$ cat config.mk
export PLATFORM = asap7
export DESIGN_NAME = clock_mode_ctrl
export DESIGN_NICKNAME = d
export VERILOG_FILES = /design/src/rtl/clock_ctrl_pkg.sv /design/src/rtl/key_repeat.sv /design/src/rtl/clock_mode_ctrl.sv
export SDC_FILE = /design/constraint.sdc
export NUM_CORES = 1
export LEC_CHECK = 0
export BUFFER_PORTS_ARGS = -buffer_cell BUFx2_ASAP7_75t_R
export CAP_MARGIN = 0
export CORE_MARGIN = 1.2
export CORE_UTILIZATION = 44
export CORNER = TC
export CTS_CLUSTER_SIZE = 28
export DETAILED_ROUTE_END_ITERATION = 7
export PLACE_DENSITY = 0.67
export SYNTH_ARGS = -nofsm -noshare
export SYNTH_HDL_FRONTEND = slang
export SYNTH_SLANG_ARGS = --single-unit
$ cat constraint.sdc
# times in ps, capacitances in fF
create_clock -name clk -period 450 [get_ports clk]
set_clock_uncertainty 15 [all_clocks]
set_input_delay 22.5 -clock clk [delete_from_list [all_inputs] [get_ports clk]]
set_output_delay 22.5 -clock clk [all_outputs]
set_load 1 [all_outputs]
$ cat src/rtl/clock_ctrl_pkg.sv
// Shared types and default timing constants for the clock mode/setup controller.
package clock_ctrl_pkg;

    typedef enum logic {RUN, SET} mode_e;

    typedef enum logic [1:0] {K_IDLE, K_HOLD, K_RPT} key_state_e;

    typedef enum logic [1:0] {BTN_SD, BTN_MM, BTN_HY} btn_e;

    localparam int HOLD_CYC_DEF    = 25_000_000;
    localparam int REPEAT_CYC_DEF  = 5_000_000;
    localparam int TIMEOUT_S_DEF   = 30;
    localparam int DATE_SHOW_S_DEF = 5;
    localparam int CNT_W_DEF       = 25;

endpackage

$ cat src/rtl/key_repeat.sv
// Setup-button FSM: one pulse per press, then auto-repeat while held.
// pulse_o/btn_o are combinational; the caller registers them (1-cycle press-to-output).
module key_repeat
    import clock_ctrl_pkg::*;
#(
    parameter int HOLD_CYC   = HOLD_CYC_DEF,
    parameter int REPEAT_CYC = REPEAT_CYC_DEF,
    parameter int CNT_W      = CNT_W_DEF
) (
    input  logic       clk,
    input  logic       rst,
    input  logic       en_i,
    input  logic       btn_sd_i,
    input  logic       btn_mm_i,
    input  logic       btn_hy_i,
    output logic       pulse_o,
    output logic [1:0] btn_o
);

    localparam logic [CNT_W-1:0] HOLD_LAST = CNT_W'(HOLD_CYC - 1);
    localparam logic [CNT_W-1:0] RPT_LAST  = CNT_W'(REPEAT_CYC - 1);

    key_state_e       state_q, state_d;
    btn_e             sel_q, sel_d;
    logic [CNT_W-1:0] cnt_q, cnt_d;
    logic [2:0]       btn_q;
    logic [3:0]       btn_lvl;
    logic [2:0]       btn_rise;
    logic             held;

    assign btn_lvl  = {1'b0, btn_hy_i, btn_mm_i, btn_sd_i};
    assign btn_rise = btn_lvl[2:0] & ~btn_q;
    assign held     = btn_lvl[sel_q];
    assign btn_o    = sel_d;

    always_ff @(posedge clk) begin
        if (rst) begin
            state_q <= K_IDLE;
            sel_q   <= BTN_SD;
            cnt_q   <= '0;
            btn_q   <= '0;
        end else begin
            state_q <= state_d;
            sel_q   <= sel_d;
            cnt_q   <= cnt_d;
            btn_q   <= btn_lvl[2:0];
        end
    end

    always_comb begin
        state_d = state_q;
        sel_d   = sel_q;
        cnt_d   = cnt_q;
        pulse_o = 1'b0;
        if (!en_i) begin
            state_d = K_IDLE;
            cnt_d   = '0;
        end else begin
            case (state_q)
                K_IDLE: begin
                    if (|btn_rise) begin
                        pulse_o = 1'b1;
                        cnt_d   = '0;
                        state_d = K_HOLD;
                        if (btn_rise[2])      sel_d = BTN_HY;
                        else if (btn_rise[1]) sel_d = BTN_MM;
                        else                  sel_d = BTN_SD;
                    end
                end
                K_HOLD: begin
                    if (!held) begin
                        state_d = K_IDLE;
                        cnt_d   = '0;
                    end else if (cnt_q >= HOLD_LAST) begin
                        pulse_o = 1'b1;
                        cnt_d   = '0;
                        state_d = K_RPT;
                    end else begin
                        cnt_d = cnt_q + 1'b1;
                    end
                end
                K_RPT: begin
                    if (!held) begin
                        state_d = K_IDLE;
                        cnt_d   = '0;
                    end else if (cnt_q >= RPT_LAST) begin
                        pulse_o = 1'b1;
                        cnt_d   = '0;
                    end else begin
                        cnt_d = cnt_q + 1'b1;
                    end
                end
                default: state_d = K_IDLE;
            endcase
        end
    end

endmodule

$ cat src/rtl/clock_mode_ctrl.sv
// RUN/SET mode controller: forwards the 1 Hz tick, maps button pulses to field increments,
// owns the time/date view and blink; every output is registered, one cycle after its input.
module clock_mode_ctrl
    import clock_ctrl_pkg::*;
#(
    parameter int HOLD_CYC    = HOLD_CYC_DEF,
    parameter int REPEAT_CYC  = REPEAT_CYC_DEF,
    parameter int TIMEOUT_S   = TIMEOUT_S_DEF,
    parameter int DATE_SHOW_S = DATE_SHOW_S_DEF,
    parameter int CNT_W       = CNT_W_DEF
) (
    input  logic clk,
    input  logic rst,
    input  logic tick_1hz,
    input  logic display,
    input  logic swap_display,
    input  logic setup_second_day,
    input  logic setup_minute_month,
    input  logic setup_hour_year,
    output logic run_tick,
    output logic inc_sec,
    output logic inc_min,
    output logic inc_hour,
    output logic inc_day,
    output logic inc_month,
    output logic inc_year,
    output logic view_date,
    output logic setup_mode,
    output logic blink
);

    localparam int IDLE_W = $clog2(TIMEOUT_S + 2);
    localparam int DATE_W = $clog2(DATE_SHOW_S + 2);
    localparam logic [IDLE_W-1:0] IDLE_LAST = IDLE_W'(TIMEOUT_S);
    localparam logic [DATE_W-1:0] DATE_LAST = DATE_W'(DATE_SHOW_S);

    mode_e             mode_q, mode_d;
    logic              display_q, swap_q;
    logic              run_tick_q, run_tick_d;
    logic [5:0]        inc_q, inc_d;
    logic              view_q, view_d;
    logic              blink_q, blink_d;
    logic [IDLE_W-1:0] idle_q, idle_d, idle_tick;
    logic [DATE_W-1:0] date_q, date_d;
    logic              disp_rise, disp_fall, swap_rise;
    logic              key_en, key_pulse;
    logic [1:0]        key_btn;
    logic [2:0]        fld;

    assign key_en = (mode_q == SET);

    key_repeat #(
        .HOLD_CYC   (HOLD_CYC),
        .REPEAT_CYC (REPEAT_CYC),
        .CNT_W      (CNT_W)
    ) u_key (
        .clk      (clk),
        .rst      (rst),
        .en_i     (key_en),
        .btn_sd_i (setup_second_day),
        .btn_mm_i (setup_minute_month),
        .btn_hy_i (setup_hour_year),
        .pulse_o  (key_pulse),
        .btn_o    (key_btn)
    );

    assign disp_rise = display & ~display_q;
    assign disp_fall = ~display & display_q;
    assign swap_rise = swap_display & ~swap_q;
    assign idle_tick = (idle_q < IDLE_LAST) ? idle_q + 1'b1 : idle_q;
    assign fld       = 3'b001 << key_btn;

    always_ff @(posedge clk) begin
        if (rst) begin
            mode_q     <= RUN;
            display_q  <= 1'b0;
            swap_q     <= 1'b0;
            run_tick_q <= 1'b0;
            inc_q      <= '0;
            view_q     <= 1'b0;
            blink_q    <= 1'b0;
            idle_q     <= '0;
            date_q     <= '0;
        end else begin
            mode_q     <= mode_d;
            display_q  <= display;
            swap_q     <= swap_display;
            run_tick_q <= run_tick_d;
            inc_q      <= inc_d;
            view_q     <= view_d;
            blink_q    <= blink_d;
            idle_q     <= idle_d;
            date_q     <= date_d;
        end
    end

    always_comb begin
        mode_d     = mode_q;
        run_tick_d = 1'b0;
        inc_d      = '0;
        view_d     = view_q;
        blink_d    = blink_q;
        idle_d     = idle_q;
        date_d     = date_q;

        // The date view only auto-reverts in RUN; SET keeps the counter parked at zero.
        if (swap_rise) begin
            view_d = ~view_q;
            date_d = '0;
        end else if (mode_q == SET) begin
            date_d = '0;
        end else if (view_q && (DATE_SHOW_S != 0) && tick_1hz) begin
            if (date_q + 1'b1 >= DATE_LAST) begin
                view_d = 1'b0;
                date_d = '0;
            end else begin
                date_d = date_q + 1'b1;
            end
        end

        if (key_pulse) begin
            inc_d = view_q ? {fld, 3'b000} : {3'b000, fld};
        end

        if (mode_q == RUN) begin
            run_tick_d = tick_1hz;
            idle_d     = '0;
            blink_d    = 1'b0;
            if (disp_rise) begin
                mode_d  = SET;
                blink_d = 1'b1;
            end
        end else begin
            if (tick_1hz) blink_d = ~blink_q;
            if (key_pulse)     idle_d = '0;
            else if (tick_1hz) idle_d = idle_tick;
            if (disp_fall || (!key_pulse && tick_1hz && idle_tick == IDLE_LAST)) begin
                mode_d  = RUN;
                blink_d = 1'b0;
                idle_d  = '0;
            end
        end
    end

    assign run_tick   = run_tick_q;
    assign inc_sec    = inc_q[0];
    assign inc_min    = inc_q[1];
    assign inc_hour   = inc_q[2];
    assign inc_day    = inc_q[3];
    assign inc_month  = inc_q[4];
    assign inc_year   = inc_q[5];
    assign view_date  = view_q;
    assign setup_mode = (mode_q == SET);
    assign blink      = blink_q;

endmodule

* Word-level counts from Yosys, hierarchy flattened
Index checks and enable logic that the tools add are counted.
** Storage, ports and cells
- Word-level logic and storage cells :: 99
- Input bits :: 8
- Register bits :: 52
- Output and inout port bits :: 10
** Operators by class
- $lt $le $gt $ge :: 5
- Bitwise operators :: 12
- Equal/unequal tests :: 8
- Shifts and indexed selects :: 1
- Add/sub/neg operators :: 3
- Multiplexer cells :: 37
- Reduce and logical (&&, ||, !) cells :: 19
** Operators with widths (count)
- 25-bit two-way mux :: 5
- 25-bit case mux with 3 select lines :: 1
- 25-bit by 1-bit adder with 25-bit output, second input constant :: 1
- 25-bit by 23-bit greater-or-equal comparator with 1-bit output, second input constant :: 1
- 25-bit greater-or-equal comparator, second input constant :: 1
- 1-bit two-way mux :: 18
- 2-bit two-way mux :: 8
- 3-bit OR reduction :: 4
- 1-bit NOT :: 7
- 2-bit case mux with 3 select lines :: 1
- 3-bit AND reduction :: 2
- 5-bit by 1-bit adder with 5-bit output, second input constant :: 1
- 5-bit == test, second input constant :: 1
- 5-bit less-than comparator, second input constant :: 1
- 5-bit two-way mux :: 1
- 2-bit by 1-bit inequality test with 1-bit output, second input constant :: 2
- 2-bit nonzero test :: 2
- 2-bit OR reduction :: 2
- 4-bit OR reduction :: 1
- 3-bit by 1-bit adder with 3-bit output, second input constant :: 1
- 1-bit bitwise AND :: 3
- 3-bit bitwise AND :: 1
- 3-bit greater-or-equal comparator, second input constant :: 1
- 1-bit logical AND :: 3
- 16 further kinds :: 16

* Longest topological paths before layout
Gate-level depths: netlist of run 1.
- Word-level depth :: 12
- Mapped depth :: 8

* By module
A second synthesis of run 1 with hierarchy kept.
** Second synthesis, totals
- Cell total of the unflattened synthesis :: 323
- Area total of the unflattened synthesis :: 40.911 µm²
** By module, submodules not included
- key_repeat :: cells each 223, area each 28.096 µm², times used 1, sequential area each 9.331 µm²
- clock_mode_ctrl :: cells each 100, area each 12.816 µm², times used 1, sequential area each 5.832 µm²

* Worst setup path before layout of run 1
No wires, ideal clock.
- Path kind :: flip-flop to flip-flop
- Start :: register u_key.cnt_q[9]
- End :: register u_key.cnt_q[23]
- Path slack :: 96.2 ps
- Period minus slack after synthesis :: 353.8 ps
- Setup time :: 18.0 ps
- Required time :: 417.0 ps
- Arrival :: 320.9 ps
- Stages on the path, launching flop included :: 7
- Path buffers :: 0
- Cell sequence :: DFFHQNx1 OR3x1 OR4x1 OR5x1 OR5x1 XOR2x2 OA21x2
** On the way
- Word-level cells in the longest chain between the ends :: 4
- Elaborated cells between the ends (all ways) :: 8
** Ends and longest elaborated chain
- from (decl) :: RTL line key_repeat.sv:25 : logic [CNT_W-1:0] cnt_q, cnt_d;
- from (signal assigned) :: RTL line key_repeat.sv:45 : cnt_q <= cnt_d;
- 25-bit by 1-bit adder with 25-bit output (tied with other cells) :: RTL line key_repeat.sv:79, key_repeat.sv:90
- 25-bit two-way mux (on tied branches) :: RTL line key_repeat.sv:86, key_repeat.sv:74
- 25-bit two-way mux (on tied branches) :: RTL line key_repeat.sv:83, key_repeat.sv:71
- 25-bit case mux with 3 select lines * :: RTL line key_repeat.sv:59 : case (state_q)
Mark *: on every way between the ends. The rest lies on a longest branch, timed or not.
A chain may end at the register's enable or synchronous reset.

* Final worst setup path of run 1
Ends and elaborated chain as after synthesis.

==> impl_results.md, run 1 <==
- Dpl hpwl: 455 µm
- Wire per inst: 1.61 µm
- Pin count of the biggest net entering global routing: 25
- Leading area contributor after synthesis: DFFHQNx1
- Area after DPL: 41.8 µm²
- Post-synthesis sequential area ratio: 38.1%
- Synth Cell Area: approximately 40 µm²
- Clock root buffer: BUFx2
- Vias in the first global route: 2566
- Layout cell share with drive strength beyond 1: 38.8%
- Yosys warns: 1
- Final period util: 84.7%
- Initial Utilization: 45.9%
- Max Slew Vio Count: 0
- CP Launch Type: flop
- Top_reg_cell synth: DFFHQNx1
- Die height: roughly 12 µm
- Total negative slack: 0 ps
- Most frequent cell after synthesis: DFFHQNx1
- CTS clock-pin slew for the worst setup and hold paths: around 54 ps
- Gr usage total: 5.94%
- CP max FO: 6
- Hold Crit Class: input port to flop
- Internal Pwr Total: between 150 and 200 µW
- Cell area after layout: around 45 µm²
- Average size of a mapped cell: 0.130 µm²
- Final wirelength: 653 µm
- Synth top area share: 38.1%
- Max cap viols: 0
- Peak supply drop: 1.98 mV
- Slew HR: 73.1%
- Vias per inst: approximately 6.7
- Status: completed
- Vias: 2706
- Inserted Clock Buffers: 5
- Seq cells post-synth: 52
- Sequential Power Share: a little under three fifths
- Final setup viols: 0
- M4 Wirelength: 30 µm
- Port Buf Inserts: 17
- First-pass GRT wire length: 1120 µm
- Synth area leaders: DFFHQNx1, OA211x2, OA21x2
- Combinational power share: 9.5%
- Placed Cells: 375
- Pre-Repair DR Iteration Count: 4
- Worst Path Required: 484 ps
- Area delta synth->final: 12.3%
- Post_cts resized: 0
- Die ar.: about 140 µm²
- Fmax: 2.62 GHz
- Non-filler instance count after layout: 406
- Post-route ant nets: 0
- Top Ports: 18
- Critical path arrival: 415 ps
- WL M3: 320 µm
- Nets: 345
- Ant. Diodes: 0
- Design Power: roughly 250 µW
- RSZ-0062 raised after global routing: no
- Sw power: 64.5 µW
- Worst slew pin tran: 86.2 ps
- Pwr Density: 5620 mW/mm²
- Die width: 11.9 µm
- Syn Nets: 314
- Row count: 34
- Post-layout min period: 381 ps
- Post-Syn Instances: 306
- CTS tree: built
- Residual DRC: 0
- Layout Utilization: a little over 50%
- Critical path class: flop to flop
- Async SR Flop Fraction: 0%
- TritonCTS Sinks: 52
- Commonest cells post-synth: DFFHQNx1, INVx1, OR3x1
- Core region area: 86.8 µm²
- Initial DRC count: about 110
- Clock network power share: 34.7%
- M2 WL: 281 µm
- CP Capture Type: flop
- Hold Vio Cnt, Final: 0
- Grt ovf: 0
- CTS Buffer Depth: 2
- Switching part of the total: 25.7%
- GP Congestion: ~0.55
- H-tree depth: 2
- Unique cell type count in the Yosys netlist: 31
- Worst-skew pair later-pin latency: 64 ps
- Pleak: 39.8 nW
## placed cells by master, fill, tap and decap left out, drive strengths merged, types with 4 or more instances in the layout
master and instances:
INV 32, DFFHQN 52, AND3 13, OA211 19, XOR2 10, OA21 19
AND2 16, BUF 48, NAND2 20, NOR3 6, OAI21 6, OR5 9
XNOR2 4, AND4 4, OR2 10, OR4 11, NOR2 10, AOI21 5
OR3 22, AO21 9
## layout make-up
type,count,area (µm²)
clock buffers,6,0.802
well taps,68,1.98
repair buffers,42,3.09
fillers,456,42.0
flip-flops and latches,52,15.2
multi-input cells,205,21.9
clock inverters,2,0.452
inverters,31,1.36
## layer usage
layer / vias up / share of wire, % / global-route usage [%]
M7: - / 0 / 0
M6: 0 / 0 / 0
M5: 0 / 3.1 / 1.93
M4: 20 / 4.6 / 1.32
M3: 90 / 49 / 11.7
M2: 1458 / 43 / 13.9
M1: 1138 / - / -
## sequential cells by signal (all words and copies together) (netlist names)
| register | cells |
|---|---|
| date_q | 3 |
| run_tick | 1 |
| idle_q | 5 |
| display_q | 1 |
| blink | 1 |
| u_key.cnt_q | 25 |
| u_key.sel_q | 2 |
| u_key.btn_q | 3 |
| view_date | 1 |
| inc_q | 6 |
| u_key.state_q | 2 |
| swap_q | 1 |
| setup_mode | 1 |
## metrics by stage
step	hold slack [ps]	setup slack, ps
after floorplan	9.35	96.2
after global placement	30.3	78.7
after detailed placement	31.1	77.8
after CTS	0.888	71.9
after global routing	1.39	62.2
final	2.40	68.9
## critical path: stages (launching register included)
cell and delay (ps):
DFFHQNx1 80, OR3x1 41, OR4x1 54, OR5x1 67
OR5x1 54, XOR2x2 35, OA21x2 21
## logic make-up after synthesis
group           Yosys count  synth area share, %
simple gates            123                 29.6
compound gates           68                 19.7
flops                    52                 38.1
buf+inv                  49                 7.03
xor+xnor                 14                 5.64
## worst paths after layout
kind | startpoint | endpoint | slack (ps) | depth (start not counted)
setup reg to reg | u_key.cnt_q[9] | u_key.cnt_q[23] | 69 | 6
setup / recovery | u_key.cnt_q[9] | u_key.cnt_q[23] | 69 | 6
hold / removal | tick_1hz | date_q[0] | 2 | 5
hold reg to reg | date_q[2] | date_q[2] | 43 | 1
## power by group through the flow
stage	registers, mW	logic [mW]	clock network, mW
finish	0.140	0.0239	0.0871
global route	0.141	0.0252	0.0921
CTS	0.140	0.0238	0.0887
detailed placement	0.147	0.0204	0
global placement	0.147	0.0203	0
floorplan	0.145	0.0181	0
## what timing repair did
item                                   in CTS  in global routing
endpoints found under the hold margin      18                  0
setup buffers                               0                  0
hold buffers                               23                  0
Note: power is estimated with default switching activity, not from simulation.
==> run 2, diff against run 1 <==
Clock period 450 ps to 390 ps, I/O delays scaled along.
==> impl_results.md, run 2 (synthesized netlist as in run 1, its figures left out) <==
- Initial DRC count: 129 (+14%)
- Final period util: 94.9% (+10 points)
- Max cap viols: 0 (unchanged)
- Inserted Clock Buffers: 5 (unchanged)
- Die height: 11.9 µm (unchanged)
- Vias in the first global route: 2553 (-0.51%)
- First-pass GRT wire length: 1140 µm (+1.7%)
- Clock root buffer: BUFx2
- Post-route ant nets: 0 (unchanged)
- Internal Pwr Total: 225 µW (+20%)
- Layout fillers: 458 (+0.44%)
- Gr usage total: 6.02% (+0.080 points)
- CTS Buffer Depth: 2 (unchanged)
- Critical Path End: blink
- CP max FO: 8 (+2)
- Worst r2r path cells: 7 (+1)
- Commonest non-fill, non-tap cells in the layout: DFFHQNx1, BUFx2, INVx1
- Final wirelength: 660 µm (+1.1%)
- H-tree depth: 2 (unchanged)
- Pleak: 42.0 nW (+5.4%)
- Pin count of the biggest net entering global routing: 25 (unchanged)
- CP Launch Point: u_key.cnt_q[13]
- TritonCTS Sinks: 52 (unchanged)
- Post_cts resized: 0 (unchanged)
- Core region area: 86.8 µm² (unchanged)
- Top flop regs: u_key.cnt_q (25), inc_q (6), idle_q (5)
- Post-CTS setup buffers: 0 (unchanged)
- CTS tree: built
- Pwr Density: 6490 mW/mm² (+15%)
- Ant. Diodes: 0 (unchanged)
- Dpl hpwl: 471 µm (+3.5%)
- Status: completed
- Port Buf Inserts: 17 (unchanged)
- Peak supply drop: 2.23 mV (+13%)
- Switching part of the total: 24.2% (-1.4 points)
- Reg-to-reg slack, setup: 20 ps (-49 ps)
- Fmax: 2.70 GHz (+2.9%)
- Slowest cell on crit path: DFFHQNx1
- Most flops, register: u_key.cnt_q
- GP Congestion: 0.564 (+2.6%)
- Grt ovf: 0 (unchanged)
- CP dominant cell by count: OR5x1
- Hold Crit Class: input port to flop
- Area delta synth->final: 14.8%
- R2R Path Start: u_key.cnt_q[13]
- Nets: 356 (+3.2%)
- Max reg flops: 25 (unchanged)
- Sw power: 71.9 µW (+12%)
- Clock network power share: 35.8% (+1.1 points)
- Vias: 2723 (+0.63%)
- Die ar.: 142 µm² (unchanged)
- CP Capture Type: flop
- Layout Utilization: 52.7% (+1.2 points)
- Top Ports: 18 (unchanged)
- Pre-Repair DR Iteration Count: 4 (unchanged)
- Row count: 34 (unchanged)
- Final setup viols: 0 (unchanged)
- Worst-skew pair later-pin latency: 61 ps (-3 ps)
- Hold_sp: tick_1hz
- Layout cell share with drive strength beyond 1: 40.7% (+1.9 points)
- Critical path arrival: 404 ps (-11 ps)
- Post-layout min period: 370 ps (-10.9 ps)
- CTS clock-pin slew for the worst setup and hold paths: 51 ps (-4 ps)
- Wire per inst: 1.58 µm (-1.6%)
- CP Launch Type: flop
- Vias per inst: 6.53 (-2.0%)
- Worst Path Required: 424 ps (-60 ps)
- Initial Utilization: 45.9% (unchanged)
- Worst slew pin tran: 86.9 ps (+0.715 ps)
- Sequential Power Share: 54.3% (-1.6 points)
- Max incr delay on CP: 73 ps (-7 ps)
- Max Slew Vio Count: 0 (unchanged)
- Residual DRC: 0 (unchanged)
- Combinational power share: 9.8% (+0.3 points)
- Slew HR: 72.8% (-0.22 points)
- Hold Vio Cnt, Final: 0 (unchanged)
- Critical path class: flop to flop
- Die width: 11.9 µm (unchanged)
- Commonest non-fill, non-tap cell in the layout: DFFHQNx1
- Cells along the critical path: OR2x2 -> OR5x1 -> OR5x1 -> AND4x1 -> AOI211x1 -> BUFx3 -> AO21x1
- Total negative slack: 0 ps (unchanged)
- RSZ-0062 raised after global routing: no
- Reg2reg end: blink
## run 2: cell count changes in the layout (fill, tap and decap cells not counted), sizes merged
cell	delta
BUF	+12
INV	-1
## run 2: repair_timing
action | CTS | global route
endpoints found under the setup margin | 0 | 0
hold buffers | 24 | 0
hold endpoints to repair | 18 | 0
## run 2: power by group through the flow
stage | combinational, mW | clock (mW) | sequential (mW)
2_1_floorplan | 0.0209 | 0 | 0.168
3_3_place_gp | 0.0249 | 0 | 0.168
3_5_place_dp | 0.0251 | 0 | 0.168
4_1_cts | 0.0292 | 0.107 | 0.161
5_1_grt | 0.0309 | 0.111 | 0.162
6_report | 0.0292 | 0.106 | 0.161
## run 2: per-stage QoR
step / instance area, µm² / setup slack [ps] / hold WS (ps) / instances / total power, mW
floorplan: 39.8 / 36.2 / 6.35 / 306 / 0.189
global placement: 42.6 / 31.0 / 27.0 / 385 / 0.193
detailed placement: 42.6 / 26.6 / 27.3 / 385 / 0.194
CTS: 45.7 / 21.8 / 2.17 / 417 / 0.298
global route: 45.7 / 7.50 / 2.70 / 417 / 0.304
finish: 45.7 / 19.8 / 4.24 / 417 / 0.297
## run 2: layout make-up
cell class	count	area (µm²)	share of cell area [%]
clock buffers	7	1.01	2.20
clock inverters	1	0.321	0.702
inverters	31	1.36	2.97
multi-input cells	205	21.9	47.8
flip-flops and latches	52	15.2	33.2
well taps	68	1.98	4.34
repair buffers	53	4.04	8.83
## run 2: worst max-delay path, delay by kind of cell, from the launching register on
family / cells / cell delay (ps)
AOI/OAI and AO/OA: 2 / 65
buffers and inverters: 1 / 42
and+or+nand+nor: 4 / 163
DFF: 1 / 73
## run 2: per-layer routing
metal / wire (µm) / up-vias / GRT usage (%)
M7: 0 / - / 0
M6: 0 / 0 / 0
M5: 19 / 0 / 1.96
M4: 30 / 19 / 1.24
M3: 314 / 78 / 11.6
M2: 295 / 1466 / 14.5
M1: - / 1160 / -
## run 2: worst min path at each step
stage          depth (start not counted)  slack [ps]   endpoint
2_1_floorplan                          1           6   run_tick
3_3_place_gp                           2          27  view_date
3_5_place_dp                           2          27  view_date
4_1_cts                                6           2  view_date
5_1_grt                                5           3  date_q[0]
6_report                               5           4  date_q[0]
==> run 3, diff against run 2 <==
Settings changed: CELL_PAD_IN_SITES_DETAIL_PLACEMENT set to 0, CELL_PAD_IN_SITES_GLOBAL_PLACEMENT set to 1, PLACE_DENSITY 0.67 to 0.79.
==> impl_results.md, run 3 (synthesized netlist as in run 1, its figures left out) <==
- Ant. Diodes: 0 (unchanged)
- Critical path class: flop to flop
- Max incr delay on CP: 68 ps (-5 ps)
- CP max FO: 8 (unchanged)
- Top Family by Delay on Critical Path: simple AND/OR/NAND/NOR gates
- Post-layout min period: 369 ps (-1.63 ps)
- Gr usage total: 6.19% (+0.16 points)
- GP Congestion: 0.558 (-1.1%)
- Design Power: 287 µW (-3.3%)
- Wire per inst: 1.61 µm (+1.7%)
- Fmax: 2.71 GHz (+0.44%)
- Initial Utilization: 45.9% (unchanged)
- Die width: 11.9 µm (unchanged)
- Vias per inst: 6.70 (+2.6%)
- CP bufs+invs: 1 (unchanged)
- Cells along the critical path: OR2x2 -> OR5x1 -> OR4x1 -> AND2x2 -> AOI211x1 -> BUFx3 -> AO21x1
- Hold Vio Cnt, Final: 0 (unchanged)
- Initial DRC count: 59 (-54%)
- Core region area: 86.8 µm² (unchanged)
- Grt ovf: 0 (unchanged)
- Final period util: 94.5% (-0.42 points)
- Setup ws final: 21.5 ps (+1.64 ps)
- Die height: 11.9 µm (unchanged)
- Cell area after layout: 45.4 µm² (-0.70%)
- Commonest non-fill, non-tap cell in the layout: DFFHQNx1
- Hold EP: date_q[0]
- Critical path arrival: 403 ps (about the same)
- Combinational power share: 10.1% (+0.3 points)
- Port Buf Inserts: 17 (unchanged)
- Vias in the first global route: 2605 (+2.0%)
- Status: completed
- Commonest non-fill, non-tap cells in the layout: DFFHQNx1, BUFx2, INVx1
- Dpl hpwl: 484 µm (+2.9%)
- Inserted Clock Buffers: 5 (unchanged)
- Switching part of the total: 25.1% (+0.86 points)
- Sequential Power Share: 56.2% (+1.9 points)
- Area after DPL: 42.7 µm² (+0.21%)
- Row count: 34 (unchanged)
- Slew HR: 73.6% (+0.71 points)
- Layout Utilization: 52.3% (-0.37 points)
- Layout fillers: 462 (+0.87%)
- Max cap viols: 0 (unchanged)
- GRT M3 Usage: 11.8% (+0.15 points)
- Hold Crit Class: input port to flop
- Nets: 356 (unchanged)
- Register Area: 15.2 µm² (unchanged)
- Top Ports: 18 (unchanged)
- Clock root buffer: BUFx2
- Pre-Repair DR Iteration Count: 4 (unchanged)
- Reg2reg end: blink
- Post_cts resized: 0 (unchanged)
- Worst Path Required: 424 ps (about the same)
- TritonCTS Sinks: 52 (unchanged)
- Global routing usage on M2: 14.9% (+0.39 points)
- Worst r2r path cells: 7 (unchanged)
- Clock network power share: 33.7% (-2.1 points)
- Residual DRC: 0 (unchanged)
- CP Launch Point: u_key.cnt_q[18]
- Sw power: 72.0 µW (+0.12%)
- Layout cell share with drive strength beyond 1: 40.7% (unchanged)
- Slowest cell on crit path: DFFHQNx1
- Pwr Density: 6320 mW/mm² (-2.6%)
- Pleak: 41.9 nW (-0.19%)
- Hold_sp: tick_1hz
- Area delta synth->final: 14.0%
- Reg-to-reg slack, setup: 21 ps (+2 ps)
- Max Slew Vio Count: 0 (unchanged)
- CTS tree: built
- Peak supply drop: 2.55 mV (+14%)
- Internal Pwr Total: 215 µW (-4.4%)
- First-pass GRT wire length: 1150 µm (+1.1%)
- H-tree depth: 2 (unchanged)
- Die ar.: 142 µm² (unchanged)
- Vias: 2794 (+2.6%)
- Max reg flops: 25 (unchanged)
- Pin count of the biggest net entering global routing: 25 (unchanged)
- Pre-CTS setup slack: 28.1 ps (+1.53 ps)
- Footprint of the multi-input gates: 21.9 µm² (unchanged)
- Final setup viols: 0 (unchanged)
- CP Launch Type: flop
- Final wirelength: 671 µm (+1.7%)
- Post-route ant nets: 0 (unchanged)
- Worst slew pin tran: 84.6 ps (-2.28 ps)
- Most flops, register: u_key.cnt_q
- Worst-skew pair later-pin latency: 62 ps (about the same)
- Top flop regs: u_key.cnt_q (25), inc_q (6), idle_q (5)
- Most Crowded Layer GR: M2
- CP Capture Type: flop
- CTS Buffer Depth: 2 (unchanged)
- CTS clock-pin slew for the worst setup and hold paths: 52 ps (about the same)
- Hold Path Depth: 5 (unchanged)
- R2R Path Start: u_key.cnt_q[18]
- RSZ-0062 raised after global routing: no
- GR M4 Demand/Resource: 1.21% (-0.029 points)
- Total negative slack: 0 ps (unchanged)
[run 3: metrics by stage]
stage,instances,hold WS [ps]
final,417,3.14
after global routing,417,0.995
after CTS,417,0.677
after detailed placement,386,27.4
after global placement,386,27.5
after floorplan,306,6.35
[run 3: repair_timing]
item / in CTS / in global routing
endpoints found under the hold margin: 19 / 0
setup buffers: 0 / 0
hold buffers: 23 / 0
setup endpoints to repair: 0 / 0
[run 3: area by class of cell]
type,instances,area share (%)
clock buffers,6,1.77
clock inverters,2,0.417
inverters,31,2.99
multi-input cells,205,48.1
flip-flops and latches,52,33.4
well taps,68,4.37
repair buffers,53,8.93
[run 3: tightest hold or removal path, cell delays in order]
cell and delay, ps:
BUFx2 15, BUFx2 22, NAND2x1 17, NAND2x1 9
AND3x1 16
[run 3: how the worst max path moves through the flow]
| stage | endpoint | slack (ps) | depth (start not counted) |
|---|---|---|---|
| finish | blink | 21 | 7 |
| global route | u_key.cnt_q[17] | 12 | 7 |
| CTS | blink | 24 | 7 |
| detailed placement | u_key.cnt_q[14] | 28 | 7 |
| global placement | blink | 31 | 7 |
| floorplan | u_key.cnt_q[23] | 36 | 6 |
[run 3: routing by layer]
| metal | wire length (µm) | vias to the layer above | part of all wire (%) |
|---|---|---|---|
| M1 | - | 1160 | - |
| M6 | 0 | 0 | 0 |
| M7 | 0 | - | 0 |
| M5 | 22 | 0 | 3.3 |
| M4 | 34 | 16 | 5.1 |
| M2 | 302 | 1510 | 45 |
| M3 | 312 | 108 | 46 |
[run 3: power by group through the flow]
stage	Combinational (mW)	Sequential (mW)	Clock, mW
after CTS	0.0291	0.161	0.0981
final	0.0291	0.161	0.0965
after global routing	0.0308	0.162	0.102
after detailed placement	0.0252	0.169	0
after global placement	0.0251	0.168	0
after floorplan	0.0209	0.168	0
